==> config.mk <==
export PLATFORM = asap7
export DESIGN_NAME = iir_channel_sequencer
export DESIGN_NICKNAME = d
export VERILOG_FILES = /design/src/rtl/filter_pkg.sv /design/src/rtl/iir_mac.sv /design/src/rtl/iir_channel_sequencer.sv
export SDC_FILE = /design/constraint.sdc
export NUM_CORES = 2
export LEC_CHECK = 0
export CAP_MARGIN = 10
export CORE_MARGIN = 1
export CORE_UTILIZATION = 55
export CORNER = TC
export DETAILED_ROUTE_END_ITERATION = 16
export DONT_BUFFER_PORTS = 1
export GPL_ROUTABILITY_DRIVEN = 0
export PLACE_DENSITY = 0.74
export REMOVE_ABC_BUFFERS = 1
export SLEW_MARGIN = 5
export SYNTH_ARGS = -nofsm -noshare
export SYNTH_HDL_FRONTEND = slang
export SYNTH_HIERARCHICAL = 1
export SYNTH_MINIMUM_KEEP_SIZE = 0
export SYNTH_SLANG_ARGS = --single-unit
==> constraint.sdc <==
# times in ps, capacitances in fF
create_clock -name clk -period 1795 [get_ports clk]
set_clock_uncertainty 15 [all_clocks]
set_input_delay 179.5 -clock clk [delete_from_list [all_inputs] [get_ports clk]]
set_output_delay 179.5 -clock clk [all_outputs]
set_load 5 [all_outputs]
==> src/rtl/filter_pkg.sv <==
// Shared types and reset-default coefficients for the time-multiplexed IIR sequencer.
// Coefficients are signed Q16 words; ch0 is the low-pass set, ch1 the high-pass set.
package filter_pkg;

  localparam int COEF_W = 32;

  typedef enum logic [2:0] {
    ST_IDLE,
    ST_FETCH,
    ST_WAIT,
    ST_B0,
    ST_B1,
    ST_A1,
    ST_EMIT,
    ST_DONE
  } seq_state_t;

  typedef enum logic [1:0] {
    SEL_B0   = 2'd0,
    SEL_B1   = 2'd1,
    SEL_A1   = 2'd2,
    SEL_RSVD = 2'd3
  } coef_sel_t;

  typedef struct packed {
    logic [COEF_W-1:0] b0;
    logic [COEF_W-1:0] b1;
    logic [COEF_W-1:0] a1;
  } coef_t;

  localparam coef_t LP_COEF_DEFAULT = '{
    b0: 32'h0000_0080,
    b1: 32'h0000_0080,
    a1: 32'h0000_FEFF
  };

  localparam coef_t HP_COEF_DEFAULT = '{
    b0: 32'h0000_E01A,
    b1: 32'hFFFF_1FE6,
    a1: 32'h0000_C035
  };

endpackage

==> src/rtl/iir_mac.sv <==
// Signed multiply-accumulate with a double-width wrapping accumulator; clr beats en.
// y is the registered accumulator scaled back to Q(FRAC_BITS); y_nxt is the value it takes next edge.
module iir_mac #(
  parameter int DATA_W    = 32,
  parameter int FRAC_BITS = 16
) (
  input  logic                     clk,
  input  logic                     rst,
  input  logic                     clr,
  input  logic                     en,
  input  logic signed [DATA_W-1:0] a,
  input  logic signed [DATA_W-1:0] b,
  output logic        [DATA_W-1:0] y,
  output logic        [DATA_W-1:0] y_nxt
);

  localparam int ACC_W = 2 * DATA_W;

  logic signed [ACC_W-1:0] acc_q;
  logic signed [ACC_W-1:0] acc_d;
  logic signed [ACC_W-1:0] prod;

  always_comb begin
    prod  = ACC_W'(a) * ACC_W'(b);
    acc_d = acc_q;
    if (clr) begin
      acc_d = '0;
    end else if (en) begin
      acc_d = acc_q + prod;
    end
  end

  always_ff @(posedge clk) begin
    if (!rst) begin
      acc_q <= '0;
    end else begin
      acc_q <= acc_d;
    end
  end

  // Arithmetic shift then truncate is just a bit window of the accumulator.
  assign y     = acc_q[FRAC_BITS +: DATA_W];
  assign y_nxt = acc_d[FRAC_BITS +: DATA_W];

endmodule

==> src/rtl/iir_channel_sequencer.sv <==
// Walks the sample ROM once, running each sample through one shared first-order IIR MAC
// for ch0 then ch1; 10 cycles per sample, EMIT holds its word until out_ready.
module iir_channel_sequencer
  import filter_pkg::*;
#(
  parameter int                ADDR_W      = 15,
  parameter int                DATA_W      = 32,
  parameter int                FRAC_BITS   = 16,
  parameter int                NUM_SAMPLES = 20002,
  parameter logic [DATA_W-1:0] OUT_OFFSET  = 32'h003F_FFFF
) (
  input  logic              clk,
  input  logic              rst,
  input  logic              start,
  output logic              busy,
  output logic              done,
  output logic [ADDR_W-1:0] rom_addr,
  input  logic [DATA_W-1:0] rom_q,
  input  logic              cfg_we,
  input  logic              cfg_ch,
  input  logic [1:0]        cfg_sel,
  input  logic [DATA_W-1:0] cfg_data,
  output logic              out_valid,
  input  logic              out_ready,
  output logic              out_ch,
  output logic [DATA_W-1:0] out_data
);

  localparam logic [ADDR_W-1:0] LAST_ADDR = ADDR_W'(NUM_SAMPLES - 1);

  seq_state_t state_q, state_d;

  logic [ADDR_W-1:0] rom_addr_q, rom_addr_d;
  logic              ch_q, ch_d;
  logic [DATA_W-1:0] x_q, x_d;
  logic [DATA_W-1:0] x1_q, x1_d;
  logic [DATA_W-1:0] y1_q [2];
  logic [DATA_W-1:0] y1_d [2];
  coef_t             coef_q [2];
  coef_t             coef_d [2];
  logic              out_ch_q, out_ch_d;
  logic [DATA_W-1:0] out_data_q, out_data_d;

  logic                     mac_clr;
  logic                     mac_en;
  logic signed [DATA_W-1:0] mac_a;
  logic signed [DATA_W-1:0] mac_b;
  logic        [DATA_W-1:0] mac_y;
  logic        [DATA_W-1:0] mac_y_nxt;

  logic accept;
  assign accept = (state_q == ST_EMIT) && out_ready;

  // State register
  always_ff @(posedge clk) begin
    if (!rst) begin
      state_q <= ST_IDLE;
    end else begin
      state_q <= state_d;
    end
  end

  // Next-state logic
  always_comb begin
    state_d = state_q;
    case (state_q)
      ST_IDLE:  if (start) state_d = ST_FETCH;
      ST_FETCH: state_d = ST_WAIT;
      ST_WAIT:  state_d = ST_B0;
      ST_B0:    state_d = ST_B1;
      ST_B1:    state_d = ST_A1;
      ST_A1:    state_d = ST_EMIT;
      ST_EMIT: begin
        if (out_ready) begin
          if (!ch_q) begin
            state_d = ST_B0;
          end else if (rom_addr_q == LAST_ADDR) begin
            state_d = ST_DONE;
          end else begin
            state_d = ST_FETCH;
          end
        end
      end
      ST_DONE:  state_d = ST_IDLE;
      default:  state_d = ST_IDLE;
    endcase
  end

  // Outputs and MAC control
  always_comb begin
    busy      = (state_q != ST_IDLE) && (state_q != ST_DONE);
    done      = (state_q == ST_DONE);
    out_valid = (state_q == ST_EMIT);
    mac_clr   = (state_d == ST_B0) || ((state_q == ST_IDLE) && start);
    mac_en    = 1'b0;
    mac_a     = '0;
    mac_b     = '0;
    case (state_q)
      ST_B0: begin
        mac_en = 1'b1;
        mac_a  = coef_q[ch_q].b0;
        mac_b  = x_q;
      end
      ST_B1: begin
        mac_en = 1'b1;
        mac_a  = coef_q[ch_q].b1;
        mac_b  = x1_q;
      end
      ST_A1: begin
        mac_en = 1'b1;
        mac_a  = coef_q[ch_q].a1;
        mac_b  = y1_q[ch_q];
      end
      default: ;
    endcase
  end

  // Datapath, history and coefficient RAM
  always_comb begin
    rom_addr_d = rom_addr_q;
    ch_d       = ch_q;
    x_d        = x_q;
    x1_d       = x1_q;
    y1_d       = y1_q;
    coef_d     = coef_q;
    out_ch_d   = out_ch_q;
    out_data_d = out_data_q;
    case (state_q)
      ST_IDLE: begin
        if (start) begin
          rom_addr_d = '0;
          ch_d       = 1'b0;
          x1_d       = '0;
          y1_d[0]    = '0;
          y1_d[1]    = '0;
        end
        if (cfg_we) begin
          case (coef_sel_t'(cfg_sel))
            SEL_B0:  coef_d[cfg_ch].b0 = cfg_data;
            SEL_B1:  coef_d[cfg_ch].b1 = cfg_data;
            SEL_A1:  coef_d[cfg_ch].a1 = cfg_data;
            default: ;
          endcase
        end
      end
      ST_WAIT: x_d = rom_q;
      // Capture the output word as the last product lands so it is stable for all of EMIT.
      ST_A1: begin
        out_ch_d   = ch_q;
        out_data_d = mac_y_nxt + OUT_OFFSET;
      end
      ST_EMIT: begin
        if (accept) begin
          y1_d[ch_q] = mac_y;
          if (!ch_q) begin
            ch_d = 1'b1;
          end else begin
            ch_d = 1'b0;
            x1_d = x_q;
            if (rom_addr_q != LAST_ADDR) begin
              rom_addr_d = rom_addr_q + ADDR_W'(1);
            end
          end
        end
      end
      default: ;
    endcase
  end

  always_ff @(posedge clk) begin
    if (!rst) begin
      rom_addr_q <= '0;
      ch_q       <= 1'b0;
      x_q        <= '0;
      x1_q       <= '0;
      y1_q[0]    <= '0;
      y1_q[1]    <= '0;
      coef_q[0]  <= LP_COEF_DEFAULT;
      coef_q[1]  <= HP_COEF_DEFAULT;
      out_ch_q   <= 1'b0;
      out_data_q <= '0;
    end else begin
      rom_addr_q <= rom_addr_d;
      ch_q       <= ch_d;
      x_q        <= x_d;
      x1_q       <= x1_d;
      y1_q       <= y1_d;
      coef_q     <= coef_d;
      out_ch_q   <= out_ch_d;
      out_data_q <= out_data_d;
    end
  end

  iir_mac #(
    .DATA_W    (DATA_W),
    .FRAC_BITS (FRAC_BITS)
  ) u_mac (
    .clk   (clk),
    .rst   (rst),
    .clr   (mac_clr),
    .en    (mac_en),
    .a     (mac_a),
    .b     (mac_b),
    .y     (mac_y),
    .y_nxt (mac_y_nxt)
  );

  assign rom_addr = rom_addr_q;
  assign out_ch   = out_ch_q;
  assign out_data = out_data_q;

endmodule
==> asap7_excerpts/config.mk <==
# Excerpt of asap7/config.mk
# The design's config.mk overrides what is set with ?=.
export DONT_USE_CELLS          = *x1p*_ASAP7* *xp*_ASAP7*
export DONT_USE_CELLS          += SDF* ICG*
export MIN_ROUTING_LAYER       ?= M2
export MIN_CLK_ROUTING_LAYER   ?= M4
export MAX_ROUTING_LAYER       ?= M7
==> asap7_excerpts/tech.lef <==
# Excerpt of asap7/lef/asap7_tech_1x_201209.lef
LAYER M1
  TYPE ROUTING ;
  DIRECTION VERTICAL ;
  PITCH 0.036 ;
  WIDTH 0.018 ;
END M1
LAYER M2
  TYPE ROUTING ;
  DIRECTION HORIZONTAL ;
  WIDTH 0.018 ;
  PITCH 0.045 0.036 ;
END M2
LAYER M3
  TYPE ROUTING ;
  DIRECTION VERTICAL ;
  PITCH 0.036 ;
  WIDTH 0.018 ;
END M3
LAYER M4
  TYPE ROUTING ;
  DIRECTION HORIZONTAL ;
  PITCH 0.048 ;
  WIDTH 0.024 ;
END M4
LAYER M5
  TYPE ROUTING ;
  DIRECTION VERTICAL ;
  PITCH 0.048 ;
  WIDTH 0.024 ;
END M5
LAYER M6
  TYPE ROUTING ;
  DIRECTION HORIZONTAL ;
  PITCH 0.064 ;
  WIDTH 0.032 ;
END M6
LAYER M7
  TYPE ROUTING ;
  DIRECTION VERTICAL ;
  PITCH 0.064 ;
  WIDTH 0.032 ;
  TYPE ROUTING ;
  DIRECTION VERTICAL ;
END M7
# Excerpt of asap7/lef/asap7sc7p5t_28_R_1x_220121a.lef
SITE asap7sc7p5t
  CLASS CORE ;
  SIZE 0.054 BY 0.270 ;
END asap7sc7p5t
==> asap7_excerpts/setRC.tcl <==
# Excerpt of asap7/setRC.tcl
# kohm/um and fF/um, for estimates until the routed wires are extracted.
set_layer_rc -layer M2 -resistance 4.62311E-02 -capacitance 1.84542E-01
set_layer_rc -layer M3 -resistance 3.63251E-02 -capacitance 1.53955E-01
set_layer_rc -layer M4 -resistance 2.03083E-02 -capacitance 1.89434E-01
set_layer_rc -layer M5 -resistance 1.93005E-02 -capacitance 1.71593E-01
set_layer_rc -layer M6 -resistance 1.18619E-02 -capacitance 1.76146E-01
set_layer_rc -layer M7 -resistance 1.25311E-02 -capacitance 1.47030E-01
set_wire_rc -signal -resistance 3.23151E-02 -capacitance 1.73323E-01
set_wire_rc -clock -resistance 5.13971E-02 -capacitance 1.44549E-01
==> asap7_excerpts/cells.lib <==
/* An excerpt, not the whole library; the values are those that the flow read. Cells: for some kinds
   of gate, the type with the most instances after synthesis. It also covers part of the worst setup
   path after layout. Delay tables are given for some arcs of that path, cut to the rows and columns
   near its slews and loads. Where several tables fit an arc's edges, the slowest sets its delay;
   tables that set no delay on this path are left out. Units and nominal conditions, the same in
   each file, are given once. Other cells, attributes and tables are omitted. */
/* asap7/lib/NLDM/asap7sc7p5t_INVBUF_RVT_TT_nldm_220122.lib.gz */
library (asap7sc7p5t_INVBUF_RVT_TT_nldm_211120) {
  delay_model : table_lookup;
  capacitive_load_unit (1,ff);
  leakage_power_unit : "1pW";
  time_unit : "1ps";
  voltage_unit : "1V";
  nom_temperature : 25;
  nom_voltage : 0.7;
  operating_conditions (PVT_0P7V_25C) {
    process : 1;
    temperature : 25;
    voltage : 0.7;
  }
  lu_table_template (delay_template_7x7_x1) {
    variable_1 : input_net_transition;
    variable_2 : total_output_net_capacitance;
  }
  cell (INVx1_ASAP7_75t_R) {
    area : 0.04374;
    leakage_power () {
      value : 51.1588;
    }
    pin (Y) {
      direction : output;
      function : "!A";
      timing () {
        related_pin : "A";
        timing_sense : negative_unate;
        timing_type : combinational;
        cell_rise (delay_template_7x7_x1) {
          index_1 ("40, 80");
          index_2 ("5.76, 11.52, 23.04");
          values ( \
            "39.9619, 62.513, 107.798", \
            "54.3196, 77.9532, 123.03" \
          );
        }
      }
    }
    pin (A) {
      direction : input;
      capacitance : 0.619928;
    }
  }
}
/* asap7/lib/NLDM/asap7sc7p5t_OA_RVT_TT_nldm_211120.lib.gz */
library (asap7sc7p5t_OA_RVT_TT_nldm_211120) {
  lu_table_template (delay_template_7x7_x1) {
    variable_1 : input_net_transition;
    variable_2 : total_output_net_capacitance;
  }
  cell (OA21x2_ASAP7_75t_R) {
    area : 0.10206;
    pin (Y) {
      direction : output;
      function : "(A1 * B) + (A2 * B)";
      timing () {
        related_pin : "A1";
        timing_sense : positive_unate;
        timing_type : combinational;
        cell_fall (delay_template_7x7_x1) {
          index_1 ("40, 80, 160");
          index_2 ("1.44, 2.88");
          values ( \
            "32.2388, 35.7356", \
            "39.1001, 42.8197", \
            "49.133, 53.105" \
          );
        }
      }
    }
    pin (A1) {
      direction : input;
      capacitance : 0.554684;
    }
    pin (A2) {
      direction : input;
      capacitance : 0.584891;
    }
    pin (B) {
      direction : input;
      capacitance : 0.572654;
    }
  }
}
/* asap7/lib/NLDM/asap7sc7p5t_SIMPLE_RVT_TT_nldm_211120.lib.gz */
library (asap7sc7p5t_SIMPLE_RVT_TT_nldm_211120) {
  lu_table_template (delay_template_7x7_x1) {
    variable_1 : input_net_transition;
    variable_2 : total_output_net_capacitance;
  }
  cell (AND2x2_ASAP7_75t_R) {
    area : 0.08748;
    leakage_power () {
      value : 149.786;
    }
    pin (Y) {
      direction : output;
      function : "(A * B)";
      timing () {
        related_pin : "B";
        timing_sense : positive_unate;
        timing_type : combinational;
        cell_fall (delay_template_7x7_x1) {
          index_1 ("40, 80, 160");
          index_2 ("1.44, 2.88");
          values ( \
            "30.8326, 34.0313", \
            "39.9316, 43.3393", \
            "52.7046, 56.5145" \
          );
        }
      }
    }
    pin (A) {
      direction : input;
      capacitance : 0.483326;
    }
    pin (B) {
      direction : input;
      capacitance : 0.526322;
    }
  }
  cell (FAx1_ASAP7_75t_R) {
    area : 0.20412;
    leakage_power () {
      value : 212.189;
    }
    pin (CON) {
      direction : output;
      function : "(!A * !B) + (!A * !CI) + (!B * !CI)";
    }
    pin (SN) {
      direction : output;
      function : "(A * B * !CI) + (A * !B * CI) + (!A * B * CI) + (!A * !B * !CI)";
      timing () {
        related_pin : "CON";
        timing_sense : negative_unate;
        timing_type : combinational_fall;
        when : "(A * B * !CI)";
        cell_fall (delay_template_7x7_x1) {
          index_1 ("40, 80");
          index_2 ("1.44, 2.88");
          values ( \
            "23.1746, 31.0126", \
            "30.5483, 41.0534" \
          );
        }
      }
    }
    pin (A) {
      direction : input;
      capacitance : 1.82696;
    }
    pin (B) {
      direction : input;
      capacitance : 1.99671;
    }
    pin (CI) {
      direction : input;
      capacitance : 1.49446;
    }
  }
  cell (OR3x1_ASAP7_75t_R) {
    area : 0.08748;
    pin (Y) {
      direction : output;
      function : "(A) + (B) + (C)";
      timing () {
        related_pin : "C";
        timing_sense : positive_unate;
        timing_type : combinational;
        cell_fall (delay_template_7x7_x1) {
          index_1 ("10, 20, 40");
          index_2 ("1.44, 2.88");
          values ( \
            "32.6708, 38.621", \
            "34.7543, 40.6799", \
            "38.4776, 44.4442" \
          );
        }
      }
    }
    pin (A) {
      direction : input;
      capacitance : 0.591509;
    }
    pin (B) {
      direction : input;
      capacitance : 0.553062;
    }
    pin (C) {
      direction : input;
      capacitance : 0.553348;
    }
  }
  cell (XOR2x2_ASAP7_75t_R) {
    area : 0.16038;
    pin (Y) {
      direction : output;
      function : "(A * !B) + (!A * B)";
      timing () {
        related_pin : "B";
        timing_sense : negative_unate;
        timing_type : combinational;
        when : "A";
        cell_rise (delay_template_7x7_x1) {
          index_1 ("10, 20, 40, 80");
          index_2 ("1.44, 2.88");
          values ( \
            "34.2749, 38.0655", \
            "37.7394, 41.5295", \
            "43.6157, 47.4716", \
            "52.0016, 55.7896" \
          );
        }
      }
    }
    pin (A) {
      direction : input;
      capacitance : 0.920837;
    }
    pin (B) {
      direction : input;
      capacitance : 0.972031;
    }
  }
}
=== The excerpt's cells in the synthesized netlist ===
{| class="wikitable"
|+ Cells by type
! cell type !! count !! total area (um^2)
|-
| INVx1 || 1596 || 69.809
|-
| AND2x2 || 948 || 82.931
|-
| FAx1 || 854 || 174.318
|-
| XOR2x2 || 146 || 23.415
|-
| OA21x2 || 109 || 11.125
|-
| OR3x1 || 54 || 4.724
|-
| types not in the excerpt (45) || 2618 || 356.918
|-
| total || 6325 || 723.241
|}

=== Cell delays on the worst setup path of the routed design ===
Extracted parasitics: loads include the wires, and delays are computed at the effective capacitance, not at the whole load.

* Path type: flip-flop to flip-flop
* Launch clock arrival: 102.0 ps

{| class="wikitable"
|+ Arc by arc
! cell type !! arc !! edges !! input wire delay (ps) !! slew at the input (ps) !! load (fF) !! cell delay (ps)
|-
| DFFHQNx1 || CLK to QN || rise to fall || 0.0 || 19.1 || 5.99 || 76.8
|-
| INVx1 || A to Y || fall to rise || 0.3 || 56.0 || 8.77 || 57.2
|-
| OR3x1 || C to Y || rise to rise || 1.4 || 87.9 || 14.04 || 82.2
|-
| BUFx6f || A to Y || rise to rise || 0.6 || 133.6 || 41.18 || 58.1
|-
| OA22x2 || B2 to Y || rise to rise || 17.4 || 89.6 || 1.34 || 36.3
|-
| OAI21x1 || B to Y || rise to fall || 0.1 || 15.8 || 19.74 || 60.4
|-
| BUFx3 || A to Y || fall to fall || 13.3 || 164.7 || 14.84 || 63.9
|-
| AND2x2 || B to Y || fall to fall || 6.5 || 49.5 || 1.93 || 34.0
|-
| FAx1 || A to SN || fall to fall || 0.2 || 12.9 || 2.09 || 65.7
|-
| FAx1 || B to CON || fall to rise || 0.1 || 65.6 || 2.15 || 50.9
|-
| FAx1 || CON to SN || rise to fall || 0.0 || 64.3 || 1.90 || 30.6
|-
| FAx1 || A to CON || fall to rise || 0.1 || 60.9 || 1.98 || 44.2
|-
| [13 not listed] || n/a || n/a || n/a || n/a || n/a || n/a
|-
| AND2x2 || B to Y || rise to rise || 0.7 || 27.6 || 2.47 || 28.5
|-
| AND3x1 || C to Y || rise to rise || 0.1 || 16.6 || 1.51 || 29.4
|-
| AND3x1 || B to Y || rise to rise || 0.2 || 19.8 || 1.63 || 30.8
|-
| AOI211x1 || A2 to Y || rise to fall || 0.2 || 20.8 || 5.37 || 46.0
|-
| OA21x2 || A1 to Y || fall to fall || 1.3 || 79.9 || 1.61 || 39.5
|-
| XNOR2x1 || B to Y || fall to fall || 0.1 || 13.6 || 1.34 || 22.5
|-
| OA21x2 || A2 to Y || fall to fall || 0.1 || 15.3 || 3.49 || 31.2
|-
| OR4x1 || B to Y || fall to fall || 0.6 || 22.6 || 3.53 || 51.1
|-
| OR3x1 || C to Y || fall to fall || 0.5 || 35.0 || 2.57 || 42.2
|-
| OA31x2 || A2 to Y || fall to fall || 0.1 || 26.0 || 8.21 || 41.9
|-
| XOR2x2 || B to Y || fall to rise || 0.6 || 37.9 || 0.73 || 41.1
|-
| OA21x2 || A2 to Y || rise to rise || 0.1 || 10.6 || 0.64 || 20.1
|}

* Arrival: 1701.4 ps
* Required time: 1864.5 ps
* Path slack: 163.1 ps

==> reports/results.ini <==
[outcome]
result_of_the_run=finished clean

[yosys]
synth.cell_area_sq_um=723
synth.ff_latch_count=420
synth_cells=6325
async_reset_ff_frac=0
synth.yosys.warnings=33
post_synthesis_sequential_area_ratio=0.169
yosysUniqueCellTypes=51
syn_avg_cell_area_sq_um=0.114
synth_top_flop_cell=DFFHQNx1_ASAP7_75t_R

[routing]
drt_drc_violations_left=0
m2_length_um=5360
routed_wl_um=16900
ant_nets=0
drt-pass1-iter-count=4
route.m3.wl_um=8040
drt_first_iter_violations=1260
post_drt_via_cell_ratio=7.76
via_count=49275
routedWlPerCell_um=2.65
m4_wire_length_um=3000

[pwr]
leakage_nw=776
power.ir.vdd_worst_uv=945
power_mw=0.917
power-per-cell-area_mw_per_mm2=1270

[finish]
multi_input_combinational_cell_area_sq_um=498
final-instance-count-excl-fill=6353
antenna-diode-count=0
final_net_count=6925
proportion_of_layout_cells_with_a_drive_suffix_above_1=0.340
area_growth_syn_to_layout_pct=-0.349
post-route-cell-area_sq_um=721
fill_cells=6522
ff_latch_area_sq_um=122
final_core_utilization=0.550

[critical_path]
worst-setup-path-type=register to register
timing.critical_path.required_ps=1864
critical-path-top-cell-by-count=FAx1_ASAP7_75t_R
critPathMaxStageDelay_ps=82
crit_path_end_kind=register
critical-path-slowest-cell=OR3x1_ASAP7_75t_R
cp_max_fo=50
worst_ep_arrival_time_ps=1701
startpoint_type=register

[global_routing]
grt_max_degree=353
via_count_of_the_first_global_routing_pass=45618
grt_first_pass_wirelength_um=26000
globalRouteTotalUtil=0.139
leftover_overflow_at_the_end_of_global_routing=0

[flow_run]
timing.max_cap.violations=0

[place]
numPlacedInstances=6305
io_buffer_count=0
post_dp_cell_area_sq_um=707
detailedPlacementHpwl_um=13500
preCtsSetupSlack_ps=176

[sta]
setup_total_negative_slack_ps=0
layout_min_cycle_time_ps=1632
worstMarginPinSlew_ps=302
setup_repair_after_global_routing_missed_its_margin=false
final.hold.worst_slack_ps=38.4
final_max_slew_viol_count=0
final-setup-viol-count=0
maxClockFrequency_mhz=613
final-hold-violation-count=0
final_critical_path_setup_slack_ps=163
final.period_utilization=0.909
slew_headroom=0.0568

[clocking]
cts_setup_buffers=0
post_cts.resized_instances=0
ctsHtreeMaxLevel=1
insertion_delay_ps=110
cts.sink_count=420
max-clock-path-buffers=3
cts_buffer_count=25
path_clk_slew_ps=19
cts_tree=done
clk_root_buffer_cell=BUFx8_ASAP7_75t_R
holdBufCountCts=0

[hold_path]
holdCritPathClass=register to register

[floorplan]
core.rowCount=134
core_area_sq_mm=0.00131
floorplan.die_area_sq_mm=0.00146
initial_utilization=0.552
dieWidth_um=38.3
io-pin-count=123
die_height_um=38.3

-- per-layer routing --
layer,track usage,part of all wire
M5,0.0200,0.024
M7,0,0
M3,0.272,0.48
M2,0.325,0.32
M4,0.0612,0.18
M6,0.00364,0.0030
-- cell families after synthesis --
family,share of synthesized area
AO/OA/AOI/OAI,0.147
XOR/XNOR,0.0736
adder cells (fa/ha/maj),0.253
buffers and inverters,0.143
flip-flops,0.169
AND/OR/NAND/NOR,0.214
-- cell usage in the layout, fill, tap and decap left out, types with 5 or more instances in the layout --
| master | Yosys | routed |
|---|---|---|
| OR2x2_ASAP7_75t_R | 57 | 57 |
| AND4x1_ASAP7_75t_R | 25 | 25 |
| OA222x2_ASAP7_75t_R | 63 | 63 |
| NOR2x1_ASAP7_75t_R | 99 | 99 |
| MAJx2_ASAP7_75t_R | 64 | 64 |
| OAI22x1_ASAP7_75t_R | 34 | 34 |
| OA31x2_ASAP7_75t_R | 13 | 13 |
| AO21x1_ASAP7_75t_R | 106 | 106 |
| BUFx16f_ASAP7_75t_R | 0 | 22 |
| OA21x2_ASAP7_75t_R | 109 | 109 |
| BUFx6f_ASAP7_75t_R | 9 | 5 |
| DFFHQNx1_ASAP7_75t_R | 420 | 419 |
| OR5x1_ASAP7_75t_R | 5 | 5 |
| FAx1_ASAP7_75t_R | 854 | 854 |
| OA211x2_ASAP7_75t_R | 282 | 282 |
| AND3x1_ASAP7_75t_R | 82 | 82 |
| XOR2x2_ASAP7_75t_R | 146 | 146 |
| AOI211x1_ASAP7_75t_R | 11 | 11 |
| OA22x2_ASAP7_75t_R | 34 | 34 |
| OR3x1_ASAP7_75t_R | 54 | 54 |
| XNOR2x1_ASAP7_75t_R | 12 | 12 |
| AOI21x1_ASAP7_75t_R | 56 | 56 |
| AND5x1_ASAP7_75t_R | 11 | 11 |
| AO32x1_ASAP7_75t_R | 82 | 82 |
| BUFx24_ASAP7_75t_R | 0 | 6 |
| AO221x1_ASAP7_75t_R | 6 | 6 |
| BUFx3_ASAP7_75t_R | 35 | 75 |
| INVx3_ASAP7_75t_R | 1 | 5 |
| INVx1_ASAP7_75t_R | 1596 | 1594 |
| OR4x1_ASAP7_75t_R | 14 | 14 |
| XNOR2x2_ASAP7_75t_R | 173 | 173 |
| OAI21x1_ASAP7_75t_R | 67 | 67 |
| AND2x4_ASAP7_75t_R | 5 | 5 |
| AND2x2_ASAP7_75t_R | 948 | 948 |
| NOR3x1_ASAP7_75t_R | 9 | 9 |
| NAND2x1_ASAP7_75t_R | 419 | 419 |
-- cells in the mapped netlist (all sizes together) (15+ instances only) --
| cell type | number | area share |
|---|---|---|
| OA22 | 34 | 0.0069 |
| OAI21 | 67 | 0.011 |
| BUF | 437 | 0.046 |
| AO32 | 82 | 0.013 |
| AND3 | 85 | 0.010 |
| OR4 | 15 | 0.0021 |
| AND2 | 953 | 0.12 |
| MAJ | 64 | 0.012 |
| NOR2 | 99 | 0.012 |
| AND4 | 26 | 0.0037 |
| INV | 1599 | 0.097 |
| OA222 | 63 | 0.015 |
| OA21 | 109 | 0.015 |
| OR2 | 57 | 0.0069 |
| OAI22 | 34 | 0.0069 |
| NAND2 | 419 | 0.051 |
| AOI21 | 56 | 0.0090 |
| OR3 | 56 | 0.0068 |
| XOR2 | 146 | 0.032 |
| FA | 854 | 0.24 |
| XNOR2 | 185 | 0.041 |
| AO21 | 108 | 0.013 |
| OA211 | 282 | 0.045 |
| DFFHQN | 420 | 0.17 |
-- path summary, 6_finish.rpt --
check / cells past startpoint / from / to / slack [ps]
max reg2reg: 33 / state_q[1]$_SDFF_PN0_ / out_data[24]$_SDFFE_PN0P_ / 163
max: 33 / state_q[1]$_SDFF_PN0_ / out_data[24]$_SDFFE_PN0P_ / 163
min: 1 / x_q[28]$_SDFFE_PN0P_ / x1_q[28]$_SDFFE_PN0P_ / 38
min reg2reg: 1 / x_q[28]$_SDFFE_PN0P_ / x1_q[28]$_SDFFE_PN0P_ / 38
-- final cells by class --
class	count	share of cell area
inverter	1599	0.0972
sequential	420	0.170
multi-input combinational	3869	0.690
clock buffer	34	0.0138
timing repair buffer	84	0.0119
tap	336	0.0136
clock inverter	11	0.00303
-- report_power, final --
group | internal [mW] | switching, mW
sequential | 0.304 | 0.0176
combinational | 0.135 | 0.226
clock | 0.124 | 0.110
total | 0.563 | 0.353
-- state kept, by name (all words and copies together), names as in the netlist --
register     cells
x_q             32
y1_q            64
ch_q             1
out_data        32
u_mac/acc_q     48
coef_q         192
state_q          3
out_ch           1
x1_q            32
rom_addr        15
-- worst max-delay path: cells and delay by family (launching register included) --
| kind | cells | cell delay (ps) |
|---|---|---|
| flip-flops | 1 | 77 |
| AND/OR/NAND/NOR | 7 | 298 |
| adder cells (fa/ha/maj) | 8 | 494 |
| XOR/XNOR | 3 | 123 |
| AO/OA/AOI/OAI | 7 | 275 |
| buffers and inverters | 8 | 286 |
(Power assumes the default switching activity.)
